===== src/rtl/prog_fetch_queue_if.sv =====
// Fetch-side bundle for the program prefetch queue: redirect, consumer handshake
// and the program ROM read port. 'slave' is the queue, 'master' is core plus ROM.
interface prog_fetch_queue_if #(
  parameter int PC_WIDTH = 14
);
  logic                pc_load;
  logic [PC_WIDTH-1:0] pc_new;
  logic                instr_ack;
  logic                rom_en;
  logic [PC_WIDTH-1:0] rom_addr;
  logic [15:0]         rom_rdata;
  logic                instr_valid;
  logic [15:0]         instruction;
  logic [15:0]         instr_ext;
  logic                instr_long;
  logic [PC_WIDTH-1:0] program_counter;

  modport master (
    output pc_load, pc_new, instr_ack, rom_rdata,
    input  rom_en, rom_addr, instr_valid, instruction, instr_ext, instr_long,
           program_counter
  );

  modport slave (
    input  pc_load, pc_new, instr_ack, rom_rdata,
    output rom_en, rom_addr, instr_valid, instruction, instr_ext, instr_long,
           program_counter
  );
endinterface


===== src/rtl/prog_fetch_queue.sv =====
// Instruction prefetch queue: keeps up to DEPTH program words ahead of the consumer
// and presents one 16- or 32-bit instruction at a time, with flush on redirect.
module prog_fetch_queue #(
  parameter int PC_WIDTH = 14,
  parameter int DEPTH    = 4
) (
  input  logic              clk,
  input  logic              reset,
  prog_fetch_queue_if.slave bus
);
  localparam int PW = $clog2(DEPTH);
  localparam int CW = $clog2(DEPTH + 1);

  typedef logic [PW-1:0]       ptr_t;
  typedef logic [CW-1:0]       cnt_t;
  typedef logic [CW:0]         occ_t;
  typedef logic [PC_WIDTH-1:0] pc_t;

  function automatic ptr_t ptr_inc(input ptr_t p);
    return (p == ptr_t'(DEPTH - 1)) ? '0 : p + ptr_t'(1);
  endfunction

  // LDS/STS and JMP/CALL carry a second operand word.
  function automatic logic is_long(input logic [15:0] w);
    return ((w & 16'hFC0F) == 16'h9000) || ((w & 16'hFE0C) == 16'h940C);
  endfunction

  logic [15:0] mem_q [DEPTH];
  ptr_t        rd_ptr_q, rd_ptr_d;
  ptr_t        wr_ptr_q, wr_ptr_d;
  cnt_t        count_q, count_d;
  logic        inflight_q, inflight_d;
  pc_t         fpc_q, fpc_d;
  pc_t         pc_q, pc_d;

  logic [15:0] head_w;
  logic [15:0] next_w;
  logic        head_long;
  logic        valid;
  logic        fetch_en;
  logic        push;
  logic        pop;
  logic [1:0]  pop_len;
  occ_t        occupancy;

  always_comb begin
    head_w    = mem_q[rd_ptr_q];
    next_w    = mem_q[ptr_inc(rd_ptr_q)];
    head_long = is_long(head_w);
    valid     = head_long ? (count_q >= cnt_t'(2)) : (count_q != '0);
    // The in-flight word already owns a slot, so it counts against capacity.
    occupancy = occ_t'(count_q) + occ_t'(inflight_q);
    fetch_en  = !reset && !bus.pc_load && (occupancy < occ_t'(DEPTH));
    push      = inflight_q && !bus.pc_load;
    pop       = valid && bus.instr_ack && !bus.pc_load;
    pop_len   = head_long ? 2'd2 : 2'd1;
  end

  always_comb begin
    rd_ptr_d   = rd_ptr_q;
    wr_ptr_d   = wr_ptr_q;
    count_d    = count_q;
    fpc_d      = fpc_q;
    pc_d       = pc_q;
    inflight_d = fetch_en;
    if (bus.pc_load) begin
      rd_ptr_d = '0;
      wr_ptr_d = '0;
      count_d  = '0;
      fpc_d    = bus.pc_new;
      pc_d     = bus.pc_new;
    end else begin
      if (fetch_en) fpc_d = fpc_q + pc_t'(1);
      if (push) wr_ptr_d = ptr_inc(wr_ptr_q);
      if (pop) begin
        rd_ptr_d = head_long ? ptr_inc(ptr_inc(rd_ptr_q)) : ptr_inc(rd_ptr_q);
        pc_d     = pc_q + pc_t'(pop_len);
      end
      count_d = count_q + cnt_t'(push) - (pop ? cnt_t'(pop_len) : cnt_t'(0));
    end
  end

  always_ff @(posedge clk or posedge reset) begin
    if (reset) begin
      rd_ptr_q   <= '0;
      wr_ptr_q   <= '0;
      count_q    <= '0;
      inflight_q <= 1'b0;
      fpc_q      <= '0;
      pc_q       <= '0;
    end else begin
      rd_ptr_q   <= rd_ptr_d;
      wr_ptr_q   <= wr_ptr_d;
      count_q    <= count_d;
      inflight_q <= inflight_d;
      fpc_q      <= fpc_d;
      pc_q       <= pc_d;
    end
  end

  // Word storage carries no reset; occupancy alone decides what is meaningful.
  always_ff @(posedge clk) begin
    if (push) mem_q[wr_ptr_q] <= bus.rom_rdata;
  end

  assign bus.rom_en          = fetch_en;
  assign bus.rom_addr        = fpc_q;
  assign bus.instr_valid     = valid;
  assign bus.instruction     = valid ? head_w : 16'h0000;
  assign bus.instr_ext       = (valid && head_long) ? next_w : 16'h0000;
  assign bus.instr_long      = valid && head_long;
  assign bus.program_counter = pc_q;
endmodule


===== src/flat_wrapper.sv =====
// flat-port wrapper written by rule: the top's interface ports become plain ports
module prog_fetch_queue_flat 
#(
  parameter int PC_WIDTH = 14,
  parameter int DEPTH    = 4
)
  (clk, reset, bus_pc_load, bus_pc_new, bus_instr_ack, bus_rom_rdata, bus_rom_en, bus_rom_addr, bus_instr_valid, bus_instruction, bus_instr_ext, bus_instr_long, bus_program_counter);
  prog_fetch_queue_if #(.PC_WIDTH(PC_WIDTH)) bus_i ();
  input  logic clk;
  input  logic reset;
  input wire logic [$bits(bus_i.pc_load)-1:0] bus_pc_load;
  input wire logic [$bits(bus_i.pc_new)-1:0] bus_pc_new;
  input wire logic [$bits(bus_i.instr_ack)-1:0] bus_instr_ack;
  input wire logic [$bits(bus_i.rom_rdata)-1:0] bus_rom_rdata;
  output wire logic [$bits(bus_i.rom_en)-1:0] bus_rom_en;
  output wire logic [$bits(bus_i.rom_addr)-1:0] bus_rom_addr;
  output wire logic [$bits(bus_i.instr_valid)-1:0] bus_instr_valid;
  output wire logic [$bits(bus_i.instruction)-1:0] bus_instruction;
  output wire logic [$bits(bus_i.instr_ext)-1:0] bus_instr_ext;
  output wire logic [$bits(bus_i.instr_long)-1:0] bus_instr_long;
  output wire logic [$bits(bus_i.program_counter)-1:0] bus_program_counter;
  assign bus_i.pc_load = bus_pc_load;
  assign bus_i.pc_new = bus_pc_new;
  assign bus_i.instr_ack = bus_instr_ack;
  assign bus_i.rom_rdata = bus_rom_rdata;
  assign bus_rom_en = bus_i.rom_en;
  assign bus_rom_addr = bus_i.rom_addr;
  assign bus_instr_valid = bus_i.instr_valid;
  assign bus_instruction = bus_i.instruction;
  assign bus_instr_ext = bus_i.instr_ext;
  assign bus_instr_long = bus_i.instr_long;
  assign bus_program_counter = bus_i.program_counter;
  prog_fetch_queue #(.PC_WIDTH(PC_WIDTH), .DEPTH(DEPTH)) u_core (.clk(clk), .reset(reset), .bus(bus_i));
endmodule

===== config.mk =====
export PLATFORM = asap7
export DESIGN_NAME = prog_fetch_queue_flat
export DESIGN_NICKNAME = d
export VERILOG_FILES = /design/src/rtl/prog_fetch_queue_if.sv /design/src/rtl/prog_fetch_queue.sv /design/src/flat_wrapper.sv
export SDC_FILE = /design/constraint.sdc
export NUM_CORES = 1
export LEC_CHECK = 0
export BUFFER_PORTS_ARGS = -buffer_cell BUFx2_ASAP7_75t_R
export CAP_MARGIN = 20
export CORE_MARGIN = 1.2
export CORE_UTILIZATION = 31
export CORNER = TC
export CTS_CLUSTER_DIAMETER = 8
export DETAILED_ROUTE_END_ITERATION = 8
export GPL_TIMING_DRIVEN = 0
export PLACE_DENSITY = 0.57
export SYNTH_ARGS = -nofsm -noshare
export SYNTH_HDL_FRONTEND = slang
export SYNTH_SLANG_ARGS = --single-unit

===== constraint.sdc =====
# times in ps, capacitances in fF
create_clock -name clk -period 1400 [get_ports clk]
set_input_delay 210 -clock clk [delete_from_list [all_inputs] [get_ports clk]]
set_output_delay 210 -clock clk [all_outputs]
set_load 5 [all_outputs]

# Yosys cells after proc, flatten, opt, wreduce, memory -nomap -nowiden
# Memories as Yosys holds them, arrays and structs flattened.
# Cells that the tools add are included.
[op_classes]
add_sub_neg = 8
n_lt_le_gt_ge = 2
eq_ne = 5
n_mux = 20
n_reduce_logical = 13
[op_table]
columns = ["cell", "n"]
rows = [
  ["two-way mux 14 bit", 4],
  ["two-way mux 16 bit", 2],
  ["two-way mux 2 bit", 10],
  ["adder 14 x 1 -> 14 bit (second input constant)", 1],
  ["adder 14 x 2 -> 14 bit", 1],
  ["== test 10 bit (second input constant)", 1],
  ["== test 9 bit (second input constant)", 1],
  ["adder 2 x 1 -> 2 bit (second input constant)", 3],
  ["== test 2 bit (second input constant)", 3],
  ["logical AND 1 bit", 6],
  ["nonzero test 2 bit", 3],
  ["adder 3 x 1 -> 4 bit", 1],
  ["< comparator 4 x 3 -> 1 bit (second input constant)", 1],
  ["adder 3 x 1 -> 3 bit", 1],
  ["greater-or-equal comparator 3 x 2 -> 1 bit (second input constant)", 1],
  ["two-way mux 1 bit", 3],
  ["two-way mux 3 bit", 1],
  ["nonzero test 3 bit", 1],
  ["subtractor 3 bit", 1],
  ["logical NOT 1 bit", 2],
  ["logical OR 1 bit", 1],
]
[totals]
reg_bits = 36
mem_bits_rw = 64
inputBits = 34
out_inout_bits = 63
word_cells = 55
mem_count = 1
[memory_table]
columns = ["memory", "words", "word_bits", "rd", "rd_ports_with_merged_regs", "write_ports", "line_no", "text"]
rows = [
  ["u_core.mem_q", 4, 16, 2, 0, 1, "prog_fetch_queue.sv:28", "logic [15:0] mem_q [DEPTH];"],
]

# Longest topological paths before layout
# Gate-level depths: netlist of the first run.
# An unclocked memory read counts as a cell.
[depth]
word_depth = 9
mapped_depth = 14
mapped_depth_nobuf = 11

# Worst setup path before layout of the first run
# Ideal clock, no wire load.
[synth_timing]
path_kind = "in2out"
startpoint = "in reset"
endpoint = "out bus_rom_en"
t_arrival_ps = 460.6
t_required_ps = 1190.0
slack_ps = 729.4
cell_stages = 4
n_path_buf = 2
cell_sequence = "INVx1 > AND4x1 > BUFx2 > BUFx2"
[synth_via]
elab_chain_len = 3
[synth_rtl]
columns = ["item", "line_no", "text"]
rows = [
  ["start, declared", "flat_wrapper.sv:10", "input logic reset;"],
  ["logical NOT 1 bit", "prog_fetch_queue.sv:53", "fetch_en = !reset && !bus.pc_load && (occupancy < occ_t'(DEPTH));"],
  ["logical AND 1 bit (2 in a row)", "prog_fetch_queue.sv:53", ""],
  ["end, declared", "flat_wrapper.sv:15", "output wire logic [$bits(bus_i.rom_en)-1:0] bus_rom_en;"],
]
# No other way between the ends.

# Worst setup path after layout of the first run
[layout_timing]
startpoint = "reg u_core.rd_ptr_q[0]"
endpoint = "out bus_instr_ext[11]"
[layout_via]
elab_chain_len = 6
word_cells_on_any_way = 10
cone_classes = "add/sub (1); eq/ne (3); mux (3); reduce/logical (2); memory (1)"
[layout_rtl]
columns = ["item", "line_no", "text"]
rows = [
  ["start, declared", "prog_fetch_queue.sv:29", "ptr_t rd_ptr_q, rd_ptr_d;"],
  ["start signal, assigned", "prog_fetch_queue.sv:92", "rd_ptr_q <= rd_ptr_d;"],
  ["memory (4 x 16 bit) (*)", "-", ""],
  ["== test 10 bit or == test 9 bit (tied branches)", "prog_fetch_queue.sv:25", "return ((w & 16'hFC0F) == 16'h9000) || ((w & 16'hFE0C) == 16'h940C);"],
  ["logical OR 1 bit", "prog_fetch_queue.sv:25", ""],
  ["two-way mux 1 bit", "prog_fetch_queue.sv:50", "valid = head_long ? (count_q >= cnt_t'(2)) : (count_q != '0);"],
  ["logical AND 1 bit", "prog_fetch_queue.sv:110", "assign bus.instr_ext = (valid && head_long) ? next_w : 16'h0000;"],
  ["two-way mux 16 bit (*)", "prog_fetch_queue.sv:110", ""],
  ["end, declared", "flat_wrapper.sv:19", "output wire logic [$bits(bus_i.instr_ext)-1:0] bus_instr_ext;"],
]
# Every way passes the cells marked *; elsewhere a longest branch is shown, timed or not.

==> results of run 1 <==
-- cells in the final DEF, fill, tap and decap left out, types with 12 or more instances in the layout --
master and count:
INVx1 79, OA211x2 58, AO32x1 13, AND3x1 12
TIEHIx1 36, OR3x1 17, AO21x1 91, AND2x2 23
NOR2x1 59, DFFASRHQNx1 36, NAND2x1 88, BUFx2 137
OA21x2 47, DFFHQNx1 64
-- layer usage --
| metal | global-route usage (%) | up-vias | share of wire, % |
|---|---|---|---|
| M6 | 0 | 0 | 0 |
| M5 | 1.672 | 0 | 2.6 |
| M4 | 1.952 | 71 | 7.8 |
| M3 | 16.46 | 404 | 49 |
| M7 | 0 | - | 0 |
| M2 | 18.74 | 4075 | 41 |
| M1 | - | 2668 | - |
-- worst max-delay path, delay by kind of cell, from the launching register on --
kind	cells	cell delay (ps)
buffers and inverters	4	144
AOI/OAI and AO/OA	4	133
and+or+nand+nor	2	93
DFF	1	80
-- cell families (layout without fill, tap and decap cells) --
group	count (synthesis)	after routing	synth area share [%]
compound gates	244	244	30.56
xor+xnor	6	6	1.096
fa+ha+maj	1	1	0.2324
buf+inv	128	242	8.333
flops	100	100	36.79
other cells	1	36	0.04980
simple gates	225	225	22.94
-- how the worst max path moves through the flow --
stage / start / end / slack, ps / cells past startpoint
final: u_core.rd_ptr_q[0]$_DFFE_PP0P_ / bus_instr_ext[11] / 663 / 10
after CTS: u_core.rd_ptr_q[0]$_DFFE_PP0P_ / bus_instr_ext[11] / 669 / 10
after detailed placement: reset / bus_rom_en / 710 / 7
after global placement: reset / bus_rom_en / 624 / 6
after global routing: u_core.rd_ptr_q[1]$_DFFE_PP0P_ / bus_instr_ext[11] / 648 / 11
after floorplan: reset / bus_rom_en / 729 / 4
-- registers in the layout (all words and copies together) (netlist names) --
signal	count
u_core.mem_q	64
u_core.inflight_q	1
u_core.bus.program_counter	14
u_core.wr_ptr_q	2
u_core.rd_ptr_q	2
u_core.bus.rom_addr	14
u_core.count_q	3
-- area by class of cell --
class,instances,area (um^2)
plain buffers,49,3.864
clock buffers,9,0.9185
clock inverters,7,1.327
fillers,1447,173.1
inverters,79,3.455
multi-input cells,476,48.16
flip-flops and latches,100,32.31
well taps,122,3.558
tie cells,36,1.575
repair buffers,98,7.407
-- power by group through the flow --
| stage | combinational (mW) | sequential [mW] | clock (mW) |
|---|---|---|---|
| floorplan | 0.162 | 0.145 | 0 |
| global placement | 0.195 | 0.148 | 0 |
| detailed placement | 0.196 | 0.148 | 0 |
| CTS | 0.197 | 0.145 | 0.0486 |
| global route | 0.205 | 0.147 | 0.0511 |
| finish | 0.197 | 0.145 | 0.0482 |
==> flow_results.xml, run 1 <==
<?xml version="1.0" encoding="UTF-8"?>
<metrics>
  <group name="worst_setup_path">
    <metric name="crit_arrival" unit="ps">527</metric>
    <metric name="timing.setup.critical_path_class" unit="">flip-flop to output port</metric>
    <metric name="timing.rr.start" unit="">u_core.rd_ptr_q[1]$_DFFE_PP0P_</metric>
    <metric name="critical_path.reg2reg.endpoint" unit="">u_core.count_q[2]$_DFF_PP0_</metric>
    <metric name="cp-start-kind" unit="">flip-flop</metric>
    <metric name="r2r_slack" unit="ps">875</metric>
    <metric name="cp_cell_sequence" unit="">BUFx2 &gt; OA211x2 &gt; AO21x1 &gt; OR5x1 &gt; AO21x2 &gt; BUFx6f &gt; NOR2x1 &gt; BUFx3 &gt; OA21x2 &gt; BUFx2</metric>
    <metric name="timing.critical_path.slowest_stage_cell" unit="">DFFASRHQNx1</metric>
    <metric name="worst_path_largest_cell_delay" unit="ps">80</metric>
    <metric name="critical_path_peak_fanout" unit="">10</metric>
    <metric name="critPathMostFrequentCell" unit="">BUFx2</metric>
    <metric name="worst_r2r_path_depth" unit="">13</metric>
    <metric name="capturing_element_type_of_the_critical_path" unit="">output port</metric>
    <metric name="crit_required" unit="ps">1190</metric>
  </group>
  <group name="cells_and_area">
    <metric name="layoutNonFillerInstCount" unit="">976</metric>
    <metric name="antenna_cells" unit="">0</metric>
    <metric name="areaGrowthSynthToFinish" unit="%">16.78</metric>
    <metric name="final_net_count" unit="">884</metric>
    <metric name="final_design_utilization" unit="%">37.20</metric>
    <metric name="postLayoutCellArea" unit="um^2">102.6</metric>
    <metric name="drive_above_1_share" unit="%">37.59</metric>
  </group>
  <group name="pwr">
    <metric name="power_density_relative_to_cell_area" unit="nW/um^2">3805</metric>
    <metric name="power_frac_comb" unit="%">50.6</metric>
    <metric name="pwr-share-clk" unit="%">12.3</metric>
    <metric name="seq_power_share" unit="%">37.1</metric>
    <metric name="net-switching-power" unit="uW">161.5</metric>
    <metric name="cellLeakagePower" unit="nW">81.09</metric>
    <metric name="power.share.switching" unit="%">41.39</metric>
    <metric name="post-layout-total-power" unit="uW">390.3</metric>
    <metric name="p_int" unit="uW">228.7</metric>
    <metric name="vdd_ir_drop_max" unit="uV">659.0</metric>
  </group>
  <group name="clock_network">
    <metric name="ctsHoldBuffers" unit="">0</metric>
    <metric name="clkLatencyLatePin" unit="ps">73</metric>
    <metric name="numCtsBuffers" unit="">9</metric>
    <metric name="clkSinkCount" unit="">100</metric>
    <metric name="cts.htree.levels" unit="">3</metric>
    <metric name="post-cts-setup-buffer-count" unit="">0</metric>
    <metric name="post_cts_resized" unit="">0</metric>
    <metric name="tritoncts" unit="">built</metric>
    <metric name="max-clock-path-buffers" unit="">2</metric>
    <metric name="clockRootBuffer" unit="">BUFx4</metric>
    <metric name="path_clk_slew" unit="ps">39</metric>
  </group>
  <group name="timing">
    <metric name="drv_slew" unit="">0</metric>
    <metric name="post-route-worst-setup-slack" unit="ps">663.4</metric>
    <metric name="layout_min_cycle_time" unit="ps">736.6</metric>
    <metric name="timing.final.setup_violations" unit="">0</metric>
    <metric name="fin_hold_ws" unit="ps">64.33</metric>
    <metric name="final_hold_violation_count" unit="">0</metric>
    <metric name="post-route-period-util" unit="%">52.61</metric>
    <metric name="grt_setup_unrepaired" unit="">no</metric>
    <metric name="worst_slew_margin_rel" unit="%">72.60</metric>
    <metric name="worst-slew-pin-transition" unit="ps">87.68</metric>
    <metric name="maxClockFrequency" unit="GHz">1.358</metric>
    <metric name="final.setup_skew" unit="ps">8.185</metric>
    <metric name="totalNegativeSetupSlack" unit="ps">0</metric>
  </group>
  <group name="grt">
    <metric name="grt_overflow_total" unit="">0</metric>
    <metric name="gr-usage-all-layers" unit="%">7.981</metric>
    <metric name="grt_max_degree" unit="">19</metric>
    <metric name="grt_first_pass_wirelength" unit="um">3634</metric>
    <metric name="first_global_vias" unit="">6486</metric>
  </group>
  <group name="synth">
    <metric name="synth.top_cells.by_count" unit="">AO21x1 (91), NAND2x1 (88), INVx1 (79)</metric>
    <metric name="netlist.top_cell.by_area" unit="">DFFHQNx1</metric>
    <metric name="largest_cells_by_area_after_synthesis" unit="">DFFHQNx1 (21%), DFFASRHQNx1 (16%), AO21x1 (9.1%), NAND2x1 (8.8%), OA211x2 (7.7%)</metric>
    <metric name="synth_seq_area_share" unit="%">36.79</metric>
    <metric name="synth.lib_cells_used.distinct" unit="">38</metric>
    <metric name="synth-warning-count" unit="">1</metric>
    <metric name="cells_after_synthesis" unit="">705</metric>
    <metric name="synth.most_common_cell" unit="">AO21x1</metric>
    <metric name="post-synth-top-area-fraction" unit="%">21.25</metric>
    <metric name="asyncSetResetFlopFracSynth" unit="%">36.00</metric>
    <metric name="syn_area_per_cell" unit="um^2">0.1246</metric>
    <metric name="synth_ff_type" unit="">DFFHQNx1</metric>
    <metric name="synth.ff_latch_count" unit="">100</metric>
    <metric name="syn-cell-area" unit="um^2">87.83</metric>
  </group>
  <group name="floorplanning">
    <metric name="die_area" unit="um^2">369.9</metric>
    <metric name="fp.coreArea" unit="um^2">275.7</metric>
    <metric name="number_of_top_level_pins" unit="">97</metric>
    <metric name="die_h" unit="um">19.23</metric>
    <metric name="num_rows" unit="">61</metric>
    <metric name="starting_utilization_of_the_core_area" unit="%">31.86</metric>
    <metric name="chipWidth" unit="um">19.23</metric>
  </group>
  <group name="route">
    <metric name="post_drt_via_cell_ratio" unit="">7.395</metric>
    <metric name="drc_errors" unit="">0</metric>
    <metric name="route.m3.wl" unit="um">1195</metric>
    <metric name="drt_wl_total" unit="um">2456</metric>
    <metric name="drt_iter0_markers" unit="">117</metric>
    <metric name="vias" unit="">7218</metric>
    <metric name="dr.pass1.iters" unit="">6</metric>
    <metric name="routed_wire_length_per_instance" unit="um">2.516</metric>
    <metric name="ant_nets" unit="">0</metric>
    <metric name="wl_m4" unit="um">192</metric>
    <metric name="wl_m2" unit="um">1004</metric>
  </group>
  <group name="placement">
    <metric name="place_inst" unit="">960</metric>
    <metric name="place.port_buffers" unit="">96</metric>
    <metric name="place_worst_setup_slack" unit="ps">709.5</metric>
    <metric name="hpwl" unit="um">1766</metric>
    <metric name="placed_area" unit="um^2">100.3</metric>
    <metric name="place.gp.congestion" unit="">0.5617</metric>
  </group>
  <group name="hold_path">
    <metric name="hold_depth" unit="">2</metric>
    <metric name="min-delay-start" unit="">u_core.mem_q[3][4]$_DFFE_PP_</metric>
    <metric name="hold_path_class" unit="">flip-flop to flip-flop</metric>
    <metric name="holdPathEnd" unit="">u_core.mem_q[3][4]$_DFFE_PP_</metric>
  </group>
  <group name="outcome">
    <metric name="result_of_the_run" unit="">finished, final reports clean</metric>
  </group>
  <group name="run">
    <metric name="max_cap_viols" unit="">0</metric>
  </group>
</metrics>
No activity file was read; power rests on OpenSTA's default activity.
==> run 2: changes to the inputs <==
PLACE_DENSITY = 0.59   (was 0.57)
clock period = 640 ps   (was 1400 ps; I/O delays follow)
==> run 2 against run 1 <==
- sequential power up 120%
- core utilization is 0.13 points higher
- clock skew is 2.0 ps lower
- first-iteration DRC count rose by 41%
- wire length down 0.65%
- critical path depth rose by 1
- power up 130%
- clock power increased to 2.7 times the previous value
- via count decreased by 0.53%
- global-route usage shrank 0.14 points
- largest cell class unchanged
==> flow_results.xml, run 2 (synthesized netlist as in run 1, its figures left out) <==
<?xml version="1.0" encoding="UTF-8"?>
<metrics>
  <group name="route">
    <metric name="vias" unit="">7180</metric>
    <metric name="wl_m4" unit="um">218</metric>
    <metric name="post_drt_via_cell_ratio" unit="">7.349</metric>
    <metric name="drt_iter0_markers" unit="">165</metric>
    <metric name="routed_wire_length_per_instance" unit="um">2.497</metric>
    <metric name="wl_m2" unit="um">977</metric>
    <metric name="ant_nets" unit="">0</metric>
    <metric name="drt_wl_total" unit="um">2440</metric>
    <metric name="route.m3.wl" unit="um">1177</metric>
    <metric name="drc_errors" unit="">0</metric>
    <metric name="dr.pass1.iters" unit="">3</metric>
  </group>
  <group name="cells_and_area">
    <metric name="final_design_utilization" unit="%">37.33</metric>
    <metric name="final_net_count" unit="">885</metric>
    <metric name="largest_register_ff_count" unit="">64</metric>
    <metric name="antenna_cells" unit="">0</metric>
    <metric name="register_ranked_first_by_flip_flop_count" unit="">u_core.mem_q</metric>
    <metric name="multi_input_logic_area" unit="um^2">48.22</metric>
    <metric name="fillCellCount" unit="">1479</metric>
    <metric name="drive_above_1_share" unit="%">37.78</metric>
    <metric name="areaGrowthSynthToFinish" unit="%">17.18</metric>
    <metric name="layout.cells.most_common_list" unit="">BUFx2 (138), AO21x1 (91), NAND2x1 (88)</metric>
    <metric name="most_common_cell_after_layout_fill_and_taps_aside" unit="">BUFx2</metric>
    <metric name="final-seq-area" unit="um^2">32.31</metric>
  </group>
  <group name="timing">
    <metric name="post-route-worst-setup-slack" unit="ps">23.13</metric>
    <metric name="totalNegativeSetupSlack" unit="ps">0</metric>
    <metric name="maxClockFrequency" unit="GHz">1.621</metric>
    <metric name="post-route-period-util" unit="%">96.39</metric>
    <metric name="layout_min_cycle_time" unit="ps">616.9</metric>
    <metric name="drv_slew" unit="">0</metric>
    <metric name="worst-slew-pin-transition" unit="ps">77.12</metric>
    <metric name="worst_slew_margin_rel" unit="%">75.90</metric>
    <metric name="timing.final.setup_violations" unit="">0</metric>
    <metric name="grt_setup_unrepaired" unit="">no</metric>
    <metric name="final_hold_violation_count" unit="">0</metric>
    <metric name="final.setup_skew" unit="ps">6.182</metric>
  </group>
  <group name="clock_network">
    <metric name="clkSinkCount" unit="">100</metric>
    <metric name="ctsHoldBuffers" unit="">0</metric>
    <metric name="path_clk_slew" unit="ps">35</metric>
    <metric name="clkLatencyLatePin" unit="ps">69</metric>
    <metric name="tritoncts" unit="">built</metric>
    <metric name="numCtsBuffers" unit="">9</metric>
    <metric name="cts.htree.levels" unit="">3</metric>
    <metric name="max-clock-path-buffers" unit="">2</metric>
    <metric name="post-cts-setup-buffer-count" unit="">0</metric>
    <metric name="clockRootBuffer" unit="">BUFx4</metric>
  </group>
  <group name="grt">
    <metric name="grt_max_degree" unit="">18</metric>
    <metric name="grt_overflow_total" unit="">0</metric>
    <metric name="first_global_vias" unit="">6321</metric>
    <metric name="gr-usage-all-layers" unit="%">7.845</metric>
    <metric name="grt_first_pass_wirelength" unit="um">3560</metric>
  </group>
  <group name="pwr">
    <metric name="cellLeakagePower" unit="nW">82.31</metric>
    <metric name="net-switching-power" unit="uW">347.4</metric>
    <metric name="power_frac_comb" unit="%">49.2</metric>
    <metric name="pwr-share-clk" unit="%">14.8</metric>
    <metric name="seq_power_share" unit="%">36.0</metric>
    <metric name="power.share.switching" unit="%">39.54</metric>
    <metric name="p_int" unit="uW">531.1</metric>
    <metric name="vdd_ir_drop_max" unit="uV">1707</metric>
    <metric name="power_density_relative_to_cell_area" unit="nW/um^2">8537</metric>
  </group>
  <group name="floorplanning">
    <metric name="die_area" unit="um^2">369.9</metric>
    <metric name="chipWidth" unit="um">19.23</metric>
    <metric name="number_of_top_level_pins" unit="">97</metric>
    <metric name="die_h" unit="um">19.23</metric>
    <metric name="num_rows" unit="">61</metric>
    <metric name="fp.coreArea" unit="um^2">275.7</metric>
    <metric name="starting_utilization_of_the_core_area" unit="%">31.86</metric>
  </group>
  <group name="worst_setup_path">
    <metric name="crit_required" unit="ps">544</metric>
    <metric name="critical_path_peak_fanout" unit="">10</metric>
    <metric name="timing.setup.critical_path_class" unit="">flip-flop to output port</metric>
    <metric name="r2r_slack" unit="ps">107</metric>
    <metric name="cp-start-kind" unit="">flip-flop</metric>
    <metric name="timing.rr.start" unit="">u_core.rd_ptr_q[1]$_DFFE_PP0P_</metric>
    <metric name="capturing_element_type_of_the_critical_path" unit="">output port</metric>
    <metric name="worst_r2r_path_depth" unit="">13</metric>
    <metric name="critical_path.reg2reg.endpoint" unit="">u_core.count_q[2]$_DFF_PP0_</metric>
    <metric name="crit_arrival" unit="ps">521</metric>
  </group>
  <group name="run">
    <metric name="max_cap_viols" unit="">0</metric>
  </group>
  <group name="outcome">
    <metric name="result_of_the_run" unit="">finished, final reports clean</metric>
  </group>
  <group name="placement">
    <metric name="place.port_buffers" unit="">96</metric>
    <metric name="hpwl" unit="um">1751</metric>
    <metric name="place_worst_setup_slack" unit="ps">98.87</metric>
    <metric name="place.gp.congestion" unit="">0.5688</metric>
  </group>
  <group name="hold_path">
    <metric name="hold_path_class" unit="">primary input to asynchronous set/reset pin</metric>
  </group>
</metrics>
run 2: cell count changes in the layout (fill, tap and decap cells not counted), sizes merged:
cell     delta
BUF         +5
CKINVDC     -2
INV         -2
run 2: routing by layer:
layer,up-vias,share of wire (%),track usage [%]
M1,2670,-,-
M2,4014,40,18.60
M3,429,48,16.00
M4,67,8.9,1.963
M5,0,2.7,1.627
M6,0,0,0
M7,-,0,0
run 2: worst max-delay path by stage:
stage | depth (start not counted) | slack [ps] | startpoint | to
after floorplan | 12 | 157 | u_core.rd_ptr_q[0]$_DFFE_PP0P_ | u_core.count_q[2]$_DFF_PP0_
after global placement | 6 | 92 | reset | bus_rom_en
after detailed placement | 11 | 99 | u_core.rd_ptr_q[1]$_DFFE_PP0P_ | bus_instr_ext[9]
after CTS | 11 | 15 | u_core.rd_ptr_q[1]$_DFFE_PP0P_ | bus_instr_ext[9]
after global routing | 11 | 10 | u_core.rd_ptr_q[1]$_DFFE_PP0P_ | bus_instruction[0]
final | 11 | 23 | u_core.rd_ptr_q[1]$_DFFE_PP0P_ | bus_instruction[1]
run 2: final cells by class:
type / count / area share [%]
buffer: 49 / 3.754
timing repair buffer: 99 / 7.282
multi-input combinational: 476 / 46.85
clock inverter: 3 / 0.4533
tie: 36 / 1.530
inverter: 79 / 3.357
sequential: 100 / 31.39
clock buffer: 13 / 1.927
tap: 122 / 3.457
run 2: repair_timing:
action,in CTS,in global routing
setup endpoints to repair,0,9
resized for setup,0,1
hold endpoints to repair,0,0
run 2: per-stage QoR:
stage	total power, mW	hold WS, ps	cells	cell area [um^2]
6_report	0.8786	27.02	977	102.9
4_1_cts	0.8781	26.53	977	102.9
3_3_place_gp	0.7511	65.63	958	99.92
5_1_grt	0.9068	25.29	977	102.9
2_1_floorplan	0.6709	64.30	740	89.36
3_5_place_dp	0.7522	65.33	961	100.4
run 2: power by group through the flow:
| stage | Sequential [mW] | Clock (mW) | Combinational [mW] |
|---|---|---|---|
| 2_1_floorplan | 0.318 | 0 | 0.353 |
| 3_3_place_gp | 0.324 | 0 | 0.427 |
| 3_5_place_dp | 0.323 | 0 | 0.429 |
| 4_1_cts | 0.316 | 0.131 | 0.430 |
| 5_1_grt | 0.320 | 0.136 | 0.450 |
| 6_report | 0.316 | 0.130 | 0.432 |
run 2: worst max-delay path: stages (launching register included):
cell	delay, ps
DFFASRHQNx1	83
INVx1	40
BUFx2	45
AO211x2	34
NAND2x1	11
OR4x1	44
AO21x2	34
BUFx6f	26
AO21x2	37
BUFx3	36
OA21x2	25
BUFx2	28
==> run 3: changes to the inputs <==
==> constraint.sdc (replaced) <==
# times in ps, capacitances in fF
create_clock -name clk -period 640 [get_ports clk]
set_input_delay 128 -clock clk [delete_from_list [all_inputs] [get_ports clk]]
set_output_delay 128 -clock clk [all_outputs]
set_load 5 [all_outputs]
==> run 3 against run 2 <==
- sequential power hardly changed
- critical path depth is 1 lower
- wire length hardly changed
- combinational power is 2% higher
- sequential share of layout area is 0.13 points lower
- first-iteration DRC count is 34% higher
- power is 0.85% higher
==> flow_results.xml, run 3 (synthesized netlist as in run 1, its figures left out) <==
<?xml version="1.0" encoding="UTF-8"?>
<metrics>
  <group name="clock_network">
    <metric name="path_clk_slew" unit="ps">35</metric>
    <metric name="clockRootBuffer" unit="">BUFx4</metric>
    <metric name="ctsHoldBuffers" unit="">0</metric>
    <metric name="clkLatencyLatePin" unit="ps">69</metric>
    <metric name="clkSinkCount" unit="">100</metric>
    <metric name="cts.htree.levels" unit="">3</metric>
    <metric name="tritoncts" unit="">built</metric>
    <metric name="numCtsBuffers" unit="">9</metric>
    <metric name="max-clock-path-buffers" unit="">2</metric>
  </group>
  <group name="cells_and_area">
    <metric name="most_common_cell_after_layout_fill_and_taps_aside" unit="">BUFx2</metric>
    <metric name="fillCellCount" unit="">1477</metric>
    <metric name="areaGrowthSynthToFinish" unit="%">17.66</metric>
    <metric name="multi_input_logic_area" unit="um^2">48.22</metric>
    <metric name="layoutNonFillerInstCount" unit="">980</metric>
    <metric name="postLayoutCellArea" unit="um^2">103.3</metric>
    <metric name="largest_register_ff_count" unit="">64</metric>
    <metric name="final-seq-area" unit="um^2">32.31</metric>
    <metric name="register_ranked_first_by_flip_flop_count" unit="">u_core.mem_q</metric>
    <metric name="drive_above_1_share" unit="%">38.00</metric>
    <metric name="layout.cells.most_common_list" unit="">BUFx2 (137), AO21x1 (91), NAND2x1 (88)</metric>
    <metric name="antenna_cells" unit="">0</metric>
    <metric name="final_net_count" unit="">888</metric>
    <metric name="final_design_utilization" unit="%">37.48</metric>
  </group>
  <group name="grt">
    <metric name="grt_first_pass_wirelength" unit="um">3563</metric>
    <metric name="grt_max_degree" unit="">18</metric>
    <metric name="grt_overflow_total" unit="">0</metric>
    <metric name="gr-usage-all-layers" unit="%">7.849</metric>
    <metric name="first_global_vias" unit="">6323</metric>
  </group>
  <group name="pwr">
    <metric name="power.share.switching" unit="%">39.38</metric>
    <metric name="seq_power_share" unit="%">35.7</metric>
    <metric name="net-switching-power" unit="uW">349.0</metric>
    <metric name="power_density_relative_to_cell_area" unit="nW/um^2">8575</metric>
    <metric name="pwr-share-clk" unit="%">14.7</metric>
    <metric name="cellLeakagePower" unit="nW">83.06</metric>
    <metric name="power_frac_comb" unit="%">49.6</metric>
    <metric name="p_int" unit="uW">537.1</metric>
    <metric name="vdd_ir_drop_max" unit="uV">1685</metric>
  </group>
  <group name="worst_setup_path">
    <metric name="cp-start-kind" unit="">flip-flop</metric>
    <metric name="crit_arrival" unit="ps">499</metric>
    <metric name="worst_path_largest_cell_delay" unit="ps">87</metric>
    <metric name="cp_cell_sequence" unit="">BUFx6f &gt; BUFx6f &gt; OA211x2 &gt; AO21x1 &gt; OR5x1 &gt; AO21x2 &gt; BUFx6f &gt; NOR2x2 &gt; OA21x2 &gt; BUFx2</metric>
    <metric name="r2r_slack" unit="ps">114</metric>
    <metric name="setup.worst_path.start" unit="">u_core.rd_ptr_q[0]$_DFFE_PP0P_</metric>
    <metric name="capturing_element_type_of_the_critical_path" unit="">output port</metric>
    <metric name="crit_required" unit="ps">512</metric>
    <metric name="critPathMostFrequentCell" unit="">BUFx6f</metric>
    <metric name="timing.setup.critical_path_class" unit="">flip-flop to output port</metric>
    <metric name="worst_r2r_path_depth" unit="">13</metric>
    <metric name="setup.worst_path.end" unit="">bus_instr_ext[2]</metric>
    <metric name="timing.rr.start" unit="">u_core.rd_ptr_q[0]$_DFFE_PP0P_</metric>
    <metric name="critical_path.reg2reg.endpoint" unit="">u_core.count_q[2]$_DFF_PP0_</metric>
    <metric name="timing.critical_path.slowest_stage_cell" unit="">DFFASRHQNx1</metric>
    <metric name="critical_path_peak_fanout" unit="">17</metric>
  </group>
  <group name="floorplanning">
    <metric name="chipWidth" unit="um">19.23</metric>
    <metric name="number_of_top_level_pins" unit="">97</metric>
    <metric name="die_area" unit="um^2">369.9</metric>
    <metric name="num_rows" unit="">61</metric>
    <metric name="starting_utilization_of_the_core_area" unit="%">31.86</metric>
    <metric name="die_h" unit="um">19.23</metric>
    <metric name="fp.coreArea" unit="um^2">275.7</metric>
  </group>
  <group name="route">
    <metric name="drt_iter0_markers" unit="">221</metric>
    <metric name="vias" unit="">7234</metric>
    <metric name="post_drt_via_cell_ratio" unit="">7.382</metric>
    <metric name="ant_nets" unit="">0</metric>
    <metric name="drt_wl_total" unit="um">2439</metric>
    <metric name="drc_errors" unit="">0</metric>
    <metric name="dr.pass1.iters" unit="">4</metric>
    <metric name="routed_wire_length_per_instance" unit="um">2.489</metric>
  </group>
  <group name="placement">
    <metric name="placed_area" unit="um^2">100.4</metric>
    <metric name="place.port_buffers" unit="">96</metric>
    <metric name="place_inst" unit="">961</metric>
    <metric name="place.gp.congestion" unit="">0.5688</metric>
    <metric name="hpwl" unit="um">1751</metric>
  </group>
  <group name="timing">
    <metric name="post-route-period-util" unit="%">97.96</metric>
    <metric name="layout_min_cycle_time" unit="ps">626.9</metric>
    <metric name="final.setup_skew" unit="ps">6.109</metric>
    <metric name="totalNegativeSetupSlack" unit="ps">0</metric>
    <metric name="worst_slew_margin_rel" unit="%">73.23</metric>
    <metric name="grt_setup_unrepaired" unit="">no</metric>
    <metric name="timing.final.setup_violations" unit="">0</metric>
    <metric name="final_hold_violation_count" unit="">0</metric>
    <metric name="drv_slew" unit="">0</metric>
    <metric name="worst-slew-pin-transition" unit="ps">85.66</metric>
    <metric name="maxClockFrequency" unit="GHz">1.595</metric>
  </group>
  <group name="hold_path">
    <metric name="hold_path_class" unit="">primary input to asynchronous set/reset pin</metric>
  </group>
  <group name="run">
    <metric name="max_cap_viols" unit="">0</metric>
  </group>
  <group name="outcome">
    <metric name="result_of_the_run" unit="">finished, final reports clean</metric>
  </group>
</metrics>
run 3: cell count changes in the layout (fill, tap and decap cells not counted), sizes merged:
cell / change
BUF: +3
run 3: area by class of cell:
cell class,count,area share [%]
Buffer,48,3.753
Inverter,79,3.344
Tie cell,36,1.524
Clock buffer,13,1.919
Timing Repair Buffer,103,7.647
Clock inverter,3,0.4515
Tap cell,122,3.442
Multi-Input combinational cell,476,46.66
Sequential cell,100,31.26
run 3: worst min-delay path by stage:
stage | start | end | slack, ps | cells past startpoint
after floorplan | u_core.mem_q[3][0]$_DFFE_PP_ | u_core.mem_q[3][0]$_DFFE_PP_ | 64 | 2
after CTS | reset | u_core.bus.rom_addr[13]$_DFFE_PP0P_ | 59 | 2
after global placement | u_core.mem_q[3][11]$_DFFE_PP_ | u_core.mem_q[3][11]$_DFFE_PP_ | 66 | 2
final | reset | u_core.bus.rom_addr[13]$_DFFE_PP0P_ | 59 | 2
after detailed placement | u_core.mem_q[3][8]$_DFFE_PP_ | u_core.mem_q[3][8]$_DFFE_PP_ | 65 | 2
after global routing | reset | u_core.bus.rom_addr[13]$_DFFE_PP0P_ | 57 | 2
run 3: worst max-delay path: cells and delay by family, from the launching register on:
family	cells	cell delay [ps]
AO/OA/AOI/OAI	4	133
AND/OR/NAND/NOR	2	92
buffers and inverters	4	109
flip-flops	1	87
run 3: metrics by stage:
step           hold slack, ps  total power, mW  setup WS, ps
5_1_grt                 57.29           0.9144         3.567
4_1_cts                 58.53           0.8788         3.595
3_5_place_dp            65.33           0.7522         66.87
3_3_place_gp            65.63           0.7511         27.67
2_1_floorplan           64.30           0.6709         133.4
6_report                59.02           0.8861         13.09
run 3: per-layer routing:
metal  global-route usage [%]  wire length (um)
M2                      18.65               973
M3                      15.97              1178
M4                      1.963               220
M5                      1.627                67
M6                          0                 0
M7                          0                 0
run 3: power groups by stage:
| stage | Sequential [mW] | Combinational, mW | Clock (mW) |
|---|---|---|---|
| 5_1_grt | 0.321 | 0.457 | 0.136 |
| 2_1_floorplan | 0.318 | 0.353 | 0 |
| 6_report | 0.317 | 0.439 | 0.130 |
| 3_5_place_dp | 0.323 | 0.429 | 0 |
| 3_3_place_gp | 0.324 | 0.427 | 0 |
| 4_1_cts | 0.316 | 0.431 | 0.131 |
run 3: what timing repair did:
item,in CTS,in global routing
cloned,0,1
endpoints found under the setup margin,11,18
gates resized for setup,1,5
setup buffers,1,2
